<file path="src/rtl/onchip_mem_pkg.sv">
// Shared constants and types for the on-chip main-memory arbiter.
package onchip_mem_pkg;

    localparam int ADDR_W = 18;
    localparam int DATA_W = 32;
    localparam int BE_W   = DATA_W / 8;

    // Requester identity; also the encoding of the round-robin pointer.
    typedef enum logic {
        REQ_M0 = 1'b0,
        REQ_M1 = 1'b1
    } req_id_t;

endpackage

</file>
<file path="src/rtl/onchip_mem_arbiter_rr_arb2.sv">
// Two-way arbiter: combinational one-hot grant, registered last-grant pointer.
module rr_arb2
    import onchip_mem_pkg::*;
#(
    parameter int FIXED_PRIO = 0
) (
    input  logic       clk,
    input  logic       reset,
    input  logic [1:0] i_req,
    output logic [1:0] o_gnt
);

    req_id_t    r_last;
    logic [1:0] w_gnt;

    // Pick the winner: fixed m0 priority, or the requester that did not win last.
    always_comb begin
        w_gnt = 2'b00;
        if (FIXED_PRIO != 0) begin
            if (i_req[0])      w_gnt = 2'b01;
            else if (i_req[1]) w_gnt = 2'b10;
        end else begin
            case (i_req)
                2'b01:   w_gnt = 2'b01;
                2'b10:   w_gnt = 2'b10;
                2'b11:   w_gnt = (r_last == REQ_M1) ? 2'b01 : 2'b10;
                default: w_gnt = 2'b00;
            endcase
        end
    end

    // Remember who won; reset to m1 so that m0 takes the first contended grant.
    always_ff @(posedge clk) begin
        if (reset)
            r_last <= REQ_M1;
        else if (|w_gnt)
            r_last <= w_gnt[1] ? REQ_M1 : REQ_M0;
    end

    assign o_gnt = w_gnt;

endmodule

</file>
<file path="src/rtl/onchip_mem_arbiter.sv">
// Shares the single-port on-chip RAM between two Avalon-MM masters:
// same-cycle grant, one-cycle read return, reset_req stalls all traffic.
module onchip_mem_arbiter #(
    parameter int ADDR_W     = onchip_mem_pkg::ADDR_W,
    parameter int DATA_W     = onchip_mem_pkg::DATA_W,
    parameter int BE_W       = onchip_mem_pkg::BE_W,
    parameter int FIXED_PRIO = 0
) (
    input  logic              clk,
    input  logic              reset,
    input  logic              reset_req,
    input  logic [ADDR_W-1:0] m0_address,
    input  logic [BE_W-1:0]   m0_byteenable,
    input  logic              m0_read,
    input  logic              m0_write,
    input  logic [DATA_W-1:0] m0_writedata,
    output logic              m0_waitrequest,
    output logic [DATA_W-1:0] m0_readdata,
    output logic              m0_readdatavalid,
    input  logic [ADDR_W-1:0] m1_address,
    input  logic [BE_W-1:0]   m1_byteenable,
    input  logic              m1_read,
    input  logic              m1_write,
    input  logic [DATA_W-1:0] m1_writedata,
    output logic              m1_waitrequest,
    output logic [DATA_W-1:0] m1_readdata,
    output logic              m1_readdatavalid,
    output logic [ADDR_W-1:0] ram_address,
    output logic [BE_W-1:0]   ram_byteenable,
    output logic [DATA_W-1:0] ram_writedata,
    output logic              ram_chipselect,
    output logic              ram_write,
    output logic              ram_clken,
    input  logic [DATA_W-1:0] ram_readdata
);

    import onchip_mem_pkg::*;

    logic       w_block;
    logic [1:0] w_req;
    logic [1:0] w_gnt;
    logic       w_sel1;
    logic       w_rd_acc;
    logic       r_rd_pend;
    req_id_t    r_rd_id;

    // No grants while in reset or while the memory is being protected.
    assign w_block = reset | reset_req;
    assign w_req   = {m1_read | m1_write, m0_read | m0_write} & {2{~w_block}};

    rr_arb2 #(
        .FIXED_PRIO (FIXED_PRIO)
    ) u_arb (
        .clk   (clk),
        .reset (reset),
        .i_req (w_req),
        .o_gnt (w_gnt)
    );

    // Data mux defaults to m0 when nobody is granted.
    assign w_sel1         = w_gnt[1];
    assign ram_address    = w_sel1 ? m1_address    : m0_address;
    assign ram_byteenable = w_sel1 ? m1_byteenable : m0_byteenable;
    assign ram_writedata  = w_sel1 ? m1_writedata  : m0_writedata;
    assign ram_chipselect = |w_gnt;
    assign ram_write      = (w_gnt[0] & m0_write) | (w_gnt[1] & m1_write);
    assign ram_clken      = ~reset_req;

    assign m0_waitrequest = ~w_gnt[0];
    assign m1_waitrequest = ~w_gnt[1];

    // read+write together is a write: no read return for it.
    assign w_rd_acc = (w_gnt[0] & m0_read & ~m0_write) |
                      (w_gnt[1] & m1_read & ~m1_write);

    // Read-return pipeline: one outstanding slot, refilled every cycle.
    always_ff @(posedge clk) begin
        if (reset) begin
            r_rd_pend <= 1'b0;
            r_rd_id   <= REQ_M0;
        end else begin
            r_rd_pend <= w_rd_acc;
            if (w_rd_acc)
                r_rd_id <= w_sel1 ? REQ_M1 : REQ_M0;
        end
    end

    // RAM q is routed to both masters; readdatavalid qualifies it.
    // Gating with reset drops a return that lands in a reset cycle.
    assign m0_readdata      = ram_readdata;
    assign m1_readdata      = ram_readdata;
    assign m0_readdatavalid = r_rd_pend & ~reset & (r_rd_id == REQ_M0);
    assign m1_readdatavalid = r_rd_pend & ~reset & (r_rd_id == REQ_M1);

endmodule

</file>
<file path="config.mk">
export PLATFORM = asap7
export DESIGN_NAME = onchip_mem_arbiter
export DESIGN_NICKNAME = d
export VERILOG_FILES = /design/src/rtl/onchip_mem_pkg.sv /design/src/rtl/onchip_mem_arbiter_rr_arb2.sv /design/src/rtl/onchip_mem_arbiter.sv
export SDC_FILE = /design/constraint.sdc
export NUM_CORES = 1
export LEC_CHECK = 0
export ABC_CLOCK_PERIOD_IN_PS = 300
export BUFFER_PORTS_ARGS = -buffer_cell BUFx4_ASAP7_75t_R
export CORE_ASPECT_RATIO = 1.5
export CORE_MARGIN = 1.5
export CORE_UTILIZATION = 30
export CORNER = BC
export DETAILED_ROUTE_END_ITERATION = 16
export PLACE_DENSITY_LB_ADDON = 0.2
export SLEW_MARGIN = 30
export SYNTH_ARGS = -nofsm -noshare
export SYNTH_HDL_FRONTEND = slang
export SYNTH_SLANG_ARGS = --single-unit
</file>
<file path="constraint.sdc">
# times in ps, capacitances in fF
create_clock -name clk -period 300 [get_ports clk]
set_input_delay 90 -clock clk [delete_from_list [all_inputs] [get_ports clk]]
set_output_delay 90 -clock clk [all_outputs]
set_load 1 [all_outputs]
</file>
==> Yosys cells after proc, flatten, opt, wreduce, memory -nomap -nowiden <==
Cells that the tools add are included.
{ "op_classes": {"bitwise_logic": 23, "reduce_logical": 1, "n_eq_ne": 3, "mux": 6} }
{ "ops": {"columns": ["cell", "count"], "rows": [
  ["$mux 32", 1],
  ["$mux 18", 1],
  ["$and 1x1->1", 9],
  ["$not 1->1", 8],
  ["$pmux 2 s3", 1],
  ["$or 1x1->1", 5],
  ["$eq 2x2->1 const B", 2],
  ["$mux 4", 1],
  ["$and 2x2->2", 1],
  ["$eq 2x1->1 const B", 1],
  ["$mux 2", 1],
  ["$reduce_or 2->1", 1],
  ["$mux 1", 1]
]} }
{ "totals": {"out_inout_bits": 125, "regBits": 3, "elab_cells": 36, "input_bits": 147} }

==> Longest topological paths before layout <==
Gate-level depths: netlist of run 1.
{ "logic_depth": {"word_depth": 8, "mapped_depth": 6} }

==> By module <==
A second synthesis of run 1 with hierarchy kept.
{ "hier_totals": {"hier_cells": 214, "hier_area_um2": 18.050} }
{ "by_module_without_submodules": {"columns": ["module", "cells_each", "area_per_inst_um2", "n_inst"], "rows": [
  ["onchip_mem_arbiter", 206, 17.190, 1],
  ["rr_arb2", 8, 0.860, 1]
]} }

==> Least setup slack after synthesis of run 1 <==
OpenSTA, ideal clock, no wires.
{ "synth_timing": {"path_type": "input to output", "startpoint": "input m0_write", "endpoint": "output ram_writedata[22]", "stages": 6, "required_time_ps": 210.0, "setup_slack_ps": 17.6, "arrival_time_ps": 192.4, "cell_sequence": "OR2x2 AOI221x1 BUFx6f BUFx6f AND2x2 AO21x2"} }
{ "synth_via": {"elab_chain_cells": 5, "elab_cells_between_ends": 7, "classes_between": "3 x eq/ne; 2 x mux; 2 x bitwise"} }
{ "synth_rtl": {"columns": ["element", "line_no", "text"], "rows": [
  ["start: declaration", "onchip_mem_arbiter.sv:15", "input logic m0_write,"],
  ["$or 1x1->1 (*)", "onchip_mem_arbiter.sv:49", "assign w_req = {m1_read | m1_write, m0_read | m0_write} & {2{~w_block}};"],
  ["$and 2x2->2 (*)", "onchip_mem_arbiter.sv:49", null],
  ["$eq 2x2->1 or $eq 2x1->1 (tied branches)", "onchip_mem_arbiter_rr_arb2.sv:23", "case (i_req)"],
  ["$pmux 2 s3 (*)", "onchip_mem_arbiter_rr_arb2.sv:23", null],
  ["$mux 32 (*)", "onchip_mem_arbiter.sv:64", "assign ram_writedata = w_sel1 ? m1_writedata : m0_writedata;"],
  ["end: declaration", "onchip_mem_arbiter.sv:30", "output logic [DATA_W-1:0] ram_writedata,"]
]} }
Mark *: on every way between the ends. The rest lies on a longest branch, timed or not.

==> Final worst setup path of run 1 <==
{ "layout_timing": {"startpoint": "input m0_write", "endpoint": "output ram_address[14]"} }
{ "layout_via": {"elab_chain_cells": 5, "elab_cells_between_ends": 7, "classes_between": "3 x eq/ne; 2 x mux; 2 x bitwise"} }
{ "layout_rtl": {"columns": ["element", "line_no", "text"], "rows": [
  ["$or 1x1->1 (*)", "onchip_mem_arbiter.sv:49", null],
  ["$and 2x2->2 (*)", "onchip_mem_arbiter.sv:49", null],
  ["$eq 2x2->1 or $eq 2x1->1 (tied branches)", "onchip_mem_arbiter_rr_arb2.sv:23", null],
  ["$pmux 2 s3 (*)", "onchip_mem_arbiter_rr_arb2.sv:23", null],
  ["$mux 18 (*)", "onchip_mem_arbiter.sv:62", "assign ram_address = w_sel1 ? m1_address : m0_address;"],
  ["end: declaration", "onchip_mem_arbiter.sv:28", "output logic [ADDR_W-1:0] ram_address,"]
]} }
Marks and branches as above.

==> results of run 1 <==
## metrics by stage
step	hold WS [ps]	setup WS [ps]	power [mW]	TNS [ps]
floorplan	44.2	17.6	0.0875	0
global placement	46.0	-24.4	0.163	-1207
detailed placement	46.9	-25.2	0.163	-1278
CTS	47.1	-11.0	0.200	-438
global route	49.5	-15.1	0.211	-692
finish	47.4	-11.5	0.204	-500
## state kept, by name, summed over array words and instances, names as in the netlist
register,flops
r_rd_pend,1
r_rd_id,1
u_arb.r_last,1
## cells in the mapped netlist
| library cell | n | area, um^2 |
|---|---|---|
| OAI21x1 | 2 | 0.233 |
| AND3x1 | 2 | 0.175 |
| BUFx2 | 68 | 4.96 |
| AO21x2 | 49 | 5.00 |
| AND2x2 | 54 | 4.72 |
| BUFx4f | 2 | 0.233 |
| BUFx6f | 7 | 1.02 |
| OR3x1 | 3 | 0.262 |
| AO221x1 | 1 | 0.146 |
| INVx1 | 8 | 0.350 |
| AO21x1 | 5 | 0.437 |
| NOR2x1 | 1 | 0.0875 |
| INVx2 | 2 | 0.117 |
| OA211x2 | 1 | 0.117 |
| AOI221x1 | 1 | 0.204 |
| OR2x2 | 3 | 0.262 |
| OAI22x1 | 1 | 0.146 |
| BUFx3 | 1 | 0.0875 |
| DFFHQNx1 | 3 | 0.875 |
## layout by cell type (no fill, tap or decap), types with 3 or more instances in the layout
cell / count
BUFx12f: 7
BUFx3: 6
AND2x4: 17
OR2x2: 3
AO21x1: 5
BUFx4: 156
AND2x2: 37
INVx1: 7
BUFx6f: 19
DFFHQNx1: 3
BUFx2: 4
BUFx4f: 4
OR3x1: 3
AO21x2: 49
## worst min-delay path: stages, from the launching register on
cell      delay [ps]
DFFHQNx1          40
OAI21x1            7
AND3x1            11
## cell families (layout without fill, tap and decap cells)
| logic type | after synthesis | count (layout) | synth area share |
|---|---|---|---|
| compound gates | 60 | 60 | 0.323 |
| buf+inv | 88 | 206 | 0.348 |
| flops | 3 | 3 | 0.0450 |
| simple gates | 63 | 63 | 0.284 |
## path summary, 6_finish.rpt
path	startpoint	endpoint	slack (ps)	cells past startpoint
setup / recovery	m0_write	ram_address[14]	-11	8
hold / removal	r_rd_id	r_rd_id	47	2
setup reg to reg	u_arb.r_last	r_rd_id	129	8
hold reg to reg	r_rd_id	r_rd_id	47	2
## metal layers
layer  track usage  vias up  wire, um
M1               -      860         -
M2           0.124      972       222
M3           0.141      217       339
M4          0.0372      187       108
M5          0.0695       21       148
M6         0.00686        0         5
M7               0        -         0
## repair_timing
action                     in CTS  in global routing
pin swaps                       8                 11
resized for setup              49                 29
gates cloned                    3                  1
setup endpoints to repair      56                 55
setup buffers                   3                  0
## final cells by class
| cell class | instances | area, um^2 |
|---|---|---|
| multi-input cells | 123 | 12.8 |
| repair buffers | 192 | 21.5 |
| fillers | 332 | 25.4 |
| well taps | 72 | 2.10 |
| clock buffers | 4 | 0.292 |
| inverters | 10 | 0.539 |
| flip-flops and latches | 3 | 0.875 |
## where the power goes
part | leakage (nW) | switching [mW] | total [mW] | internal [mW]
Clock | 0.174 | 0.00787 | 0.0252 | 0.0174
Combinational | 29.3 | 0.0415 | 0.162 | 0.120
Sequential | 0.462 | 0.000636 | 0.0169 | 0.0162
Total | 29.9 | 0.0500 | 0.204 | 0.154
==> metrics.txt, run 1 <==
CTS sink cnt=3; drt first pass iters=2; Synth-to-Final Area Change=96.1%; VDD IR max=0.964 mV; status=complete, but fails checks; die area=123 um^2; yosys warns=1; PwrDens=5350 nW/um^2; CTS root buf=BUFx2; failing checks=negative setup slack; I/O Buffers=175; Hold-fix buffers, CTS=0; Yosys cell types=19; share of post-route cells with drive strength above 1=0.922; RSZ-0062 raised after global routing=yes; setup violators final=55; DR iter-0 viols=38; Final min period=311 ps; Worst Setup Start Kind=input port; Final Max Tran Viols=0; Max stage delay on crit path=23 ps; TritonCTS clock tree=done; Clock Latency Late Sink=25 ps; vias=2257; Top delay family on crit path=buffers and inverters; WL final=825 um; max-cap violation count=0; Reg clk slew, reported paths=7 ps; Core ar.=63.5 um^2; final instance area=38.1 um^2; Mapped Nets=361; post-layout util=0.600; placed inst area=34.2 um^2; num rows=36; number of global-route vias before repair=2318; DP HPWL=703 um; Worst-Margin Slew=27.9 ps; clock skew=0.739 ps; crit path kind=in2out; largest net degree at the start of global routing=19; Required @ worst endpoint=210 ps; initial core utilization=0.306; Worst EP arrival=221 ps; die width=9.57 um; Routability Congestion=0.532; Synth Area per Inst=0.0908 um^2; placed instance count=393; f_max=3210 MHz; Tcrit/Tclk final=1.04; Slew headroom=0.913; WP buf/inv=4; gr ovfl total=0; nature of the critical path endpoint=primary output; critical path cell sequence=BUFx12f, OR2x2, AOI221x1, BUFx6f, BUFx6f, AND2x2, AO21x2, BUFx4; Hold WC Path Type=reg2reg; antenna viol nets, final=0; setup slack after layout=-11.5 ps; Fin. Hold Viols=0; CTS Buf Count=3; vias per inst=5.59; CTS Buffer Depth=2; ANT cells=0; Max FO, Critical Path=8; Die Y=12.9 um; Total GRT Usage=0.0756; Synth Cell Area=19.4 um^2; Syn Inst Count=214; final cell count without fillers=404; WL/cell=2.04 um; first-pass GRT wire length=1.17 mm; fin nets=480; IO Count=272; CTS H-tree depth=1; sequential area share after synthesis=0.0450; P_leak=29.9 nW; Slowest-stage cell, CP=BUFx6f; Yosys reg bits=3; DRC=0; Crit path top cell by count=BUFx6f
(Power assumes the default switching activity.)
==> inputs of run 2 (changes only) <==
==> constraint.sdc (replaced) <==
# times in ps, capacitances in fF
create_clock -name clk -period 300 [get_ports clk]
set_input_delay 15 -clock clk [delete_from_list [all_inputs] [get_ports clk]]
set_output_delay 15 -clock clk [all_outputs]
set_load 1 [all_outputs]
==> metrics.txt, run 2 (synthesis results as in run 1) <==
setup violators final=0 (was 55); initial core utilization=0.306 (unchanged); max-cap violation count=0 (unchanged); CTS root buf=BUFx2 (unchanged); first-pass GRT wire length=1.13 mm (was 1.17 mm); DRC=0 (unchanged); Regs by FF count=r_rd_id: 1 flops, r_rd_pend: 1 flops, u_arb.r_last: 1 flops (unchanged); CTS sink cnt=3 (unchanged); die width=9.57 um (unchanged); WP buf/inv=3 (was 4); fin nets=465 (was 480); Core ar.=63.5 um^2 (unchanged); antenna viol nets, final=0 (unchanged); status=completed (was complete, but fails checks); Die Y=12.9 um (unchanged); largest net degree at the start of global routing=56 (was 19); DP HPWL=694 um (was 703 um); Post-CTS Setup Inserts=0 (was 3); critical path cell sequence=INVx1, AOI221x1, BUFx3, AND2x2, AO21x2, BUFx4 (was BUFx12f, OR2x2, AOI221x1, BUFx6f, BUFx6f, AND2x2, AO21x2, BUFx4); CTS resizes=0 (was 49); commonest non-fill, non-tap cell in the layout=BUFx4 (unchanged); WL/cell=2.00 um (was 2.04 um); Final Max Tran Viols=0 (unchanged); crit path kind=reg2out (was in2out); DR WL M4=110 um (was 108 um); Max stage delay on crit path=41 ps (was 23 ps); Fin. Hold Viols=0 (unchanged); Slowest-stage cell, CP=BUFx3 (was BUFx6f); number of global-route vias before repair=2124 (was 2318); FILL cells=353 (was 332); I/O Buffers=175 (unchanged); Routability Congestion=0.534 (was 0.532); CTS H-tree depth=1 (unchanged); Worst Setup Start Kind=register (was input port); vias per inst=5.63 (was 5.59); ANT cells=0 (unchanged); num rows=36 (unchanged); DR iter-0 viols=14 (was 38); die area=123 um^2 (unchanged); nature of the critical path endpoint=primary output (unchanged); IO Count=272 (unchanged); Total GRT Usage=0.0734 (was 0.0756); most frequent cells in the layout=175 x BUFx4, 54 x AND2x2, 49 x AO21x2 (was 156 x BUFx4, 49 x AO21x2, 37 x AND2x2); Hold WC Path Type=in2reg (was reg2reg); P_leak=23.5 nW (was 29.9 nW); clock skew=0.860 ps (was 0.739 ps); f_max=4320 MHz (was 3210 MHz); TritonCTS clock tree=done (unchanged); CTS Buf Count=3 (unchanged); Clock Latency Late Sink=25 ps (about the same); Hold-fix buffers, CTS=0 (unchanged); PwrDens=5480 nW/um^2 (was 5350 nW/um^2); Max FO, Critical Path=55 (was 8); Required @ worst endpoint=285 ps (was 210 ps); M3 WL=312 um (was 339 um); post-layout util=0.529 (was 0.600); Fin Setup TNS=0 ps (was -500 ps); Worst-Margin Slew=97.8 ps (was 27.9 ps); Tcrit/Tclk final=0.772 (was 1.04); CTS Buffer Depth=2 (unchanged); Worst EP arrival=217 ps (was 221 ps); WL final=778 um (was 825 um); RSZ-0062 raised after global routing=no (was yes); Synth-to-Final Area Change=73.0% (was 96.1%); gr ovfl total=0 (unchanged); drt first pass iters=3 (was 2); VDD IR max=0.735 mV (was 0.964 mV); DRT M2 WL=220 um (was 222 um); Reg clk slew, reported paths=7 ps (about the same); Top delay family on crit path=buffers and inverters (unchanged); Final min period=232 ps (was 311 ps); share of post-route cells with drive strength above 1=0.915 (was 0.922); Slew headroom=0.694 (was 0.913); vias=2190 (was 2257); total power draw=0.184 mW (was 0.204 mW)
run 2: changes by cell type in the layout (fill, tap and decap cells not counted), sizes merged:
cell,previous run,this run
BUF,196,181
run 2: power breakdown:
| part | internal, mW | leakage (nW) | switching [mW] | total, mW |
|---|---|---|---|---|
| combinational | 0.106 | 22.9 | 0.0355 | 0.142 |
| clock | 0.0174 | 0.174 | 0.00817 | 0.0255 |
| sequential | 0.0162 | 0.462 | 0.000616 | 0.0169 |
| total | 0.140 | 23.5 | 0.0443 | 0.184 |
run 2: worst paths after layout:
| path | start | endpoint | slack, ps | cells past startpoint |
|---|---|---|---|---|
| max reg2reg | u_arb.r_last | r_rd_id | 148 | 5 |
| max | u_arb.r_last | ram_address[6] | 68 | 6 |
| min | m1_write | r_rd_pend | 5 | 2 |
| min reg2reg | r_rd_id | r_rd_id | 48 | 2 |
run 2: metal layers:
metal | part of all wire | vias up | track usage
M3 | 0.40 | 210 | 0.133
M2 | 0.28 | 939 | 0.126
M7 | 0 | - | 0
M4 | 0.14 | 186 | 0.0426
M5 | 0.17 | 25 | 0.0597
M6 | 0.0077 | 0 | 0.00686
M1 | - | 830 | -
run 2: through the flow:
step	hold WS [ps]	instances	worst slack [ps]	cell area, um^2
after detailed placement	30.0	385	97.2	33.3
after global placement	30.0	385	102	33.3
final	4.52	389	68.4	33.6
after global routing	3.13	389	61.7	33.6
after CTS	3.79	389	68.2	33.6
after floorplan	11.0	214	148	19.4
run 2: cell type report:
class	count	area, um^2	area share
Timing Repair Buffer	177	18.1	0.538
Multi-Input combinational cell	123	11.8	0.351
Tap cell	72	2.10	0.0624
Sequential cell	3	0.875	0.0260
Inverter	10	0.467	0.0139
Clock buffer	4	0.292	0.00867
==> inputs of run 3 (changes only) <==
ABC_CLOCK_PERIOD_IN_PS = 200   (was 300)
CORE_UTILIZATION = 27   (was 30)
clock period = 200 ps   (was 300 ps; I/O delays follow)
==> metrics.txt, run 3 (synthesis results as in run 1) <==
worst hold stages=3 (was 2); WL final=784 um (was 778 um); CTS H-tree depth=1 (unchanged); initial core utilization=0.274 (was 0.306); fin nets=472 (was 465); Placement Setup Slack=27.0 ps (was 97.2 ps); drt first pass iters=3 (unchanged); Clock Latency Late Sink=25 ps (about the same); IO Count=272 (unchanged); Synth-to-Final Area Change=78.9% (was 73.0%); FILL cells=402 (was 353); Tcrit/Tclk final=1.03; ANT cells=0 (unchanged); multi-input logic area=11.9 um^2 (was 11.8 um^2); Slew headroom=0.824 (was 0.694); WL/cell=1.96 um (was 2.00 um); final instance area=34.8 um^2 (was 33.6 um^2); RSZ-0062 raised after global routing=yes (was no); placed instance count=391 (was 385); setup slack after layout=-6.38 ps (was 68.4 ps); total power draw=0.281 mW (was 0.184 mW); Final Max Tran Viols=0 (unchanged); Slowest-stage cell, CP=DFFHQNx1 (was BUFx3); post-layout util=0.490 (was 0.529); setup slack, reg-to-reg=44 ps (was 148 ps); setup violators final=35 (was 0); most frequent cells in the layout=175 x BUFx4, 53 x AND2x2, 49 x AO21x2 (was 175 x BUFx4, 54 x AND2x2, 49 x AO21x2); WP buf/inv=5 (was 3); Top delay family on crit path=buffers and inverters (unchanged); f_max=4850 MHz; Max FO, Critical Path=41 (was 55); hold path startpoint=m0_write (was m1_write); register area=0.875 um^2 (unchanged); CTS root buf=BUFx2 (unchanged); Required @ worst endpoint=190 ps (was 285 ps); reg2reg path depth=7 (was 5); placed inst area=33.7 um^2 (was 33.3 um^2); number of global-route vias before repair=2240 (was 2124); antenna viol nets, final=0 (unchanged); TritonCTS clock tree=done (unchanged); Reg clk slew, reported paths=7 ps (about the same); die width=9.93 um (was 9.57 um); Total GRT Usage=0.0682 (was 0.0734); endpoint of the worst register-to-register path=r_rd_id (unchanged); CTS Buf Count=3 (unchanged); Final min period=206 ps; Worst-Margin Slew=56.2 ps (was 97.8 ps); gr ovfl total=0 (unchanged); nature of the critical path endpoint=primary output (unchanged); Fin. Hold Viols=0 (unchanged); P_leak=24.9 nW (was 23.5 nW); first-pass GRT wire length=1.15 mm (was 1.13 mm); DP HPWL=685 um (was 694 um); Routability Congestion=0.554 (was 0.534); largest net degree at the start of global routing=42 (was 56); Worst Setup Start Kind=register (unchanged); commonest non-fill, non-tap cell in the layout=BUFx4 (unchanged); failing checks=negative setup slack; num rows=38 (was 36); CTS Buffer Depth=2 (unchanged); CTS sink cnt=3 (unchanged); vias per inst=5.51 (was 5.63); Regs by FF count=r_rd_id: 1 flops, r_rd_pend: 1 flops, u_arb.r_last: 1 flops (unchanged); WHS Endpoint=r_rd_pend (unchanged); vias=2204 (was 2190); max-cap violation count=0 (unchanged); clock skew=0.728 ps (was 0.860 ps); Critical R2R Launch=u_arb.r_last (unchanged); I/O Buffers=175 (unchanged); Core ar.=70.9 um^2 (was 63.5 um^2); DR iter-0 viols=45 (was 14); die area=133 um^2 (was 123 um^2); worst hold margin=9.62 ps (was 4.52 ps); status=complete, but fails checks (was completed); final cell count without fillers=400 (was 389); Fin Setup TNS=-112 ps (was 0 ps); PwrDens=8080 nW/um^2 (was 5480 nW/um^2); VDD IR max=1.29 mV (was 0.735 mV); Die Y=13.4 um (was 12.9 um); Worst EP arrival=196 ps (was 217 ps); Max stage delay on crit path=41 ps (about the same); Hold WC Path Type=in2reg (unchanged); critical path cell sequence=INVx1, AOI221x1, BUFx3, INVx2, BUFx12f, AO21x2, BUFx4 (was INVx1, AOI221x1, BUFx3, AND2x2, AO21x2, BUFx4); DRC=0 (unchanged); crit path kind=reg2out (unchanged); share of post-route cells with drive strength above 1=0.917 (was 0.915)
[run 3: changes by cell type in the layout (fill, tap and decap cells not counted)]
cell / previous run / this run
BUFx3: 1 / 4
BUFx12f: 0 / 2
BUFx4f: 0 / 1
AND2x2: 54 / 53
AND2x4: 0 / 1
BUFx2: 4 / 5
[run 3: power by group]
group	total, mW	switching, mW	leakage [nW]	internal (mW)
registers	0.0252	0.000866	0.462	0.0244
clock network	0.0375	0.0115	0.174	0.0260
logic	0.218	0.0548	24.3	0.164
total	0.281	0.0671	24.9	0.214
[run 3: how the worst max path moves through the flow]
stage / start / endpoint / slack (ps) / depth (start not counted)
6_report: u_arb.r_last / ram_writedata[5] / -6 / 7
5_1_grt: u_arb.r_last / ram_writedata[1] / -4 / 7
4_1_cts: u_arb.r_last / ram_byteenable[0] / 0.6 / 7
3_5_place_dp: u_arb.r_last / ram_address[15] / 27 / 6
3_3_place_gp: u_arb.r_last / ram_address[7] / 28 / 6
2_1_floorplan: u_arb.r_last / ram_writedata[22] / 53 / 6
[run 3: tightest hold or removal path, stage by stage]
cell and delay (ps):
BUFx4 15, OR3x1 13, OAI21x1 6
[run 3: final cells by class]
type,count,area share
timing repair buffer,184,0.548
multi-input combinational,123,0.341
tap,76,0.0637
sequential,3,0.0252
clock buffer,4,0.00839
inverter,10,0.0134
[run 3: per-layer routing]
metal | up-vias | routed length (um) | part of all wire | global-route usage
M7 | - | 0 | 0 | 0
M6 | 0 | 5 | 0.0064 | 0.00568
M5 | 27 | 155 | 0.20 | 0.0717
M4 | 186 | 92 | 0.12 | 0.0314
M3 | 195 | 299 | 0.38 | 0.119
M2 | 952 | 230 | 0.29 | 0.116
M1 | 844 | - | - | -
[run 3: timing repair]
| item | CTS | global route |
|---|---|---|
| pin swaps | 1 | 10 |
| hold buffers | 1 | 0 |
| setup endpoints to repair | 26 | 54 |
| setup buffers | 2 | 1 |
| gates resized for setup | 6 | 3 |
| hold endpoints to repair | 1 | 0 |
| cloned | 1 | 0 |
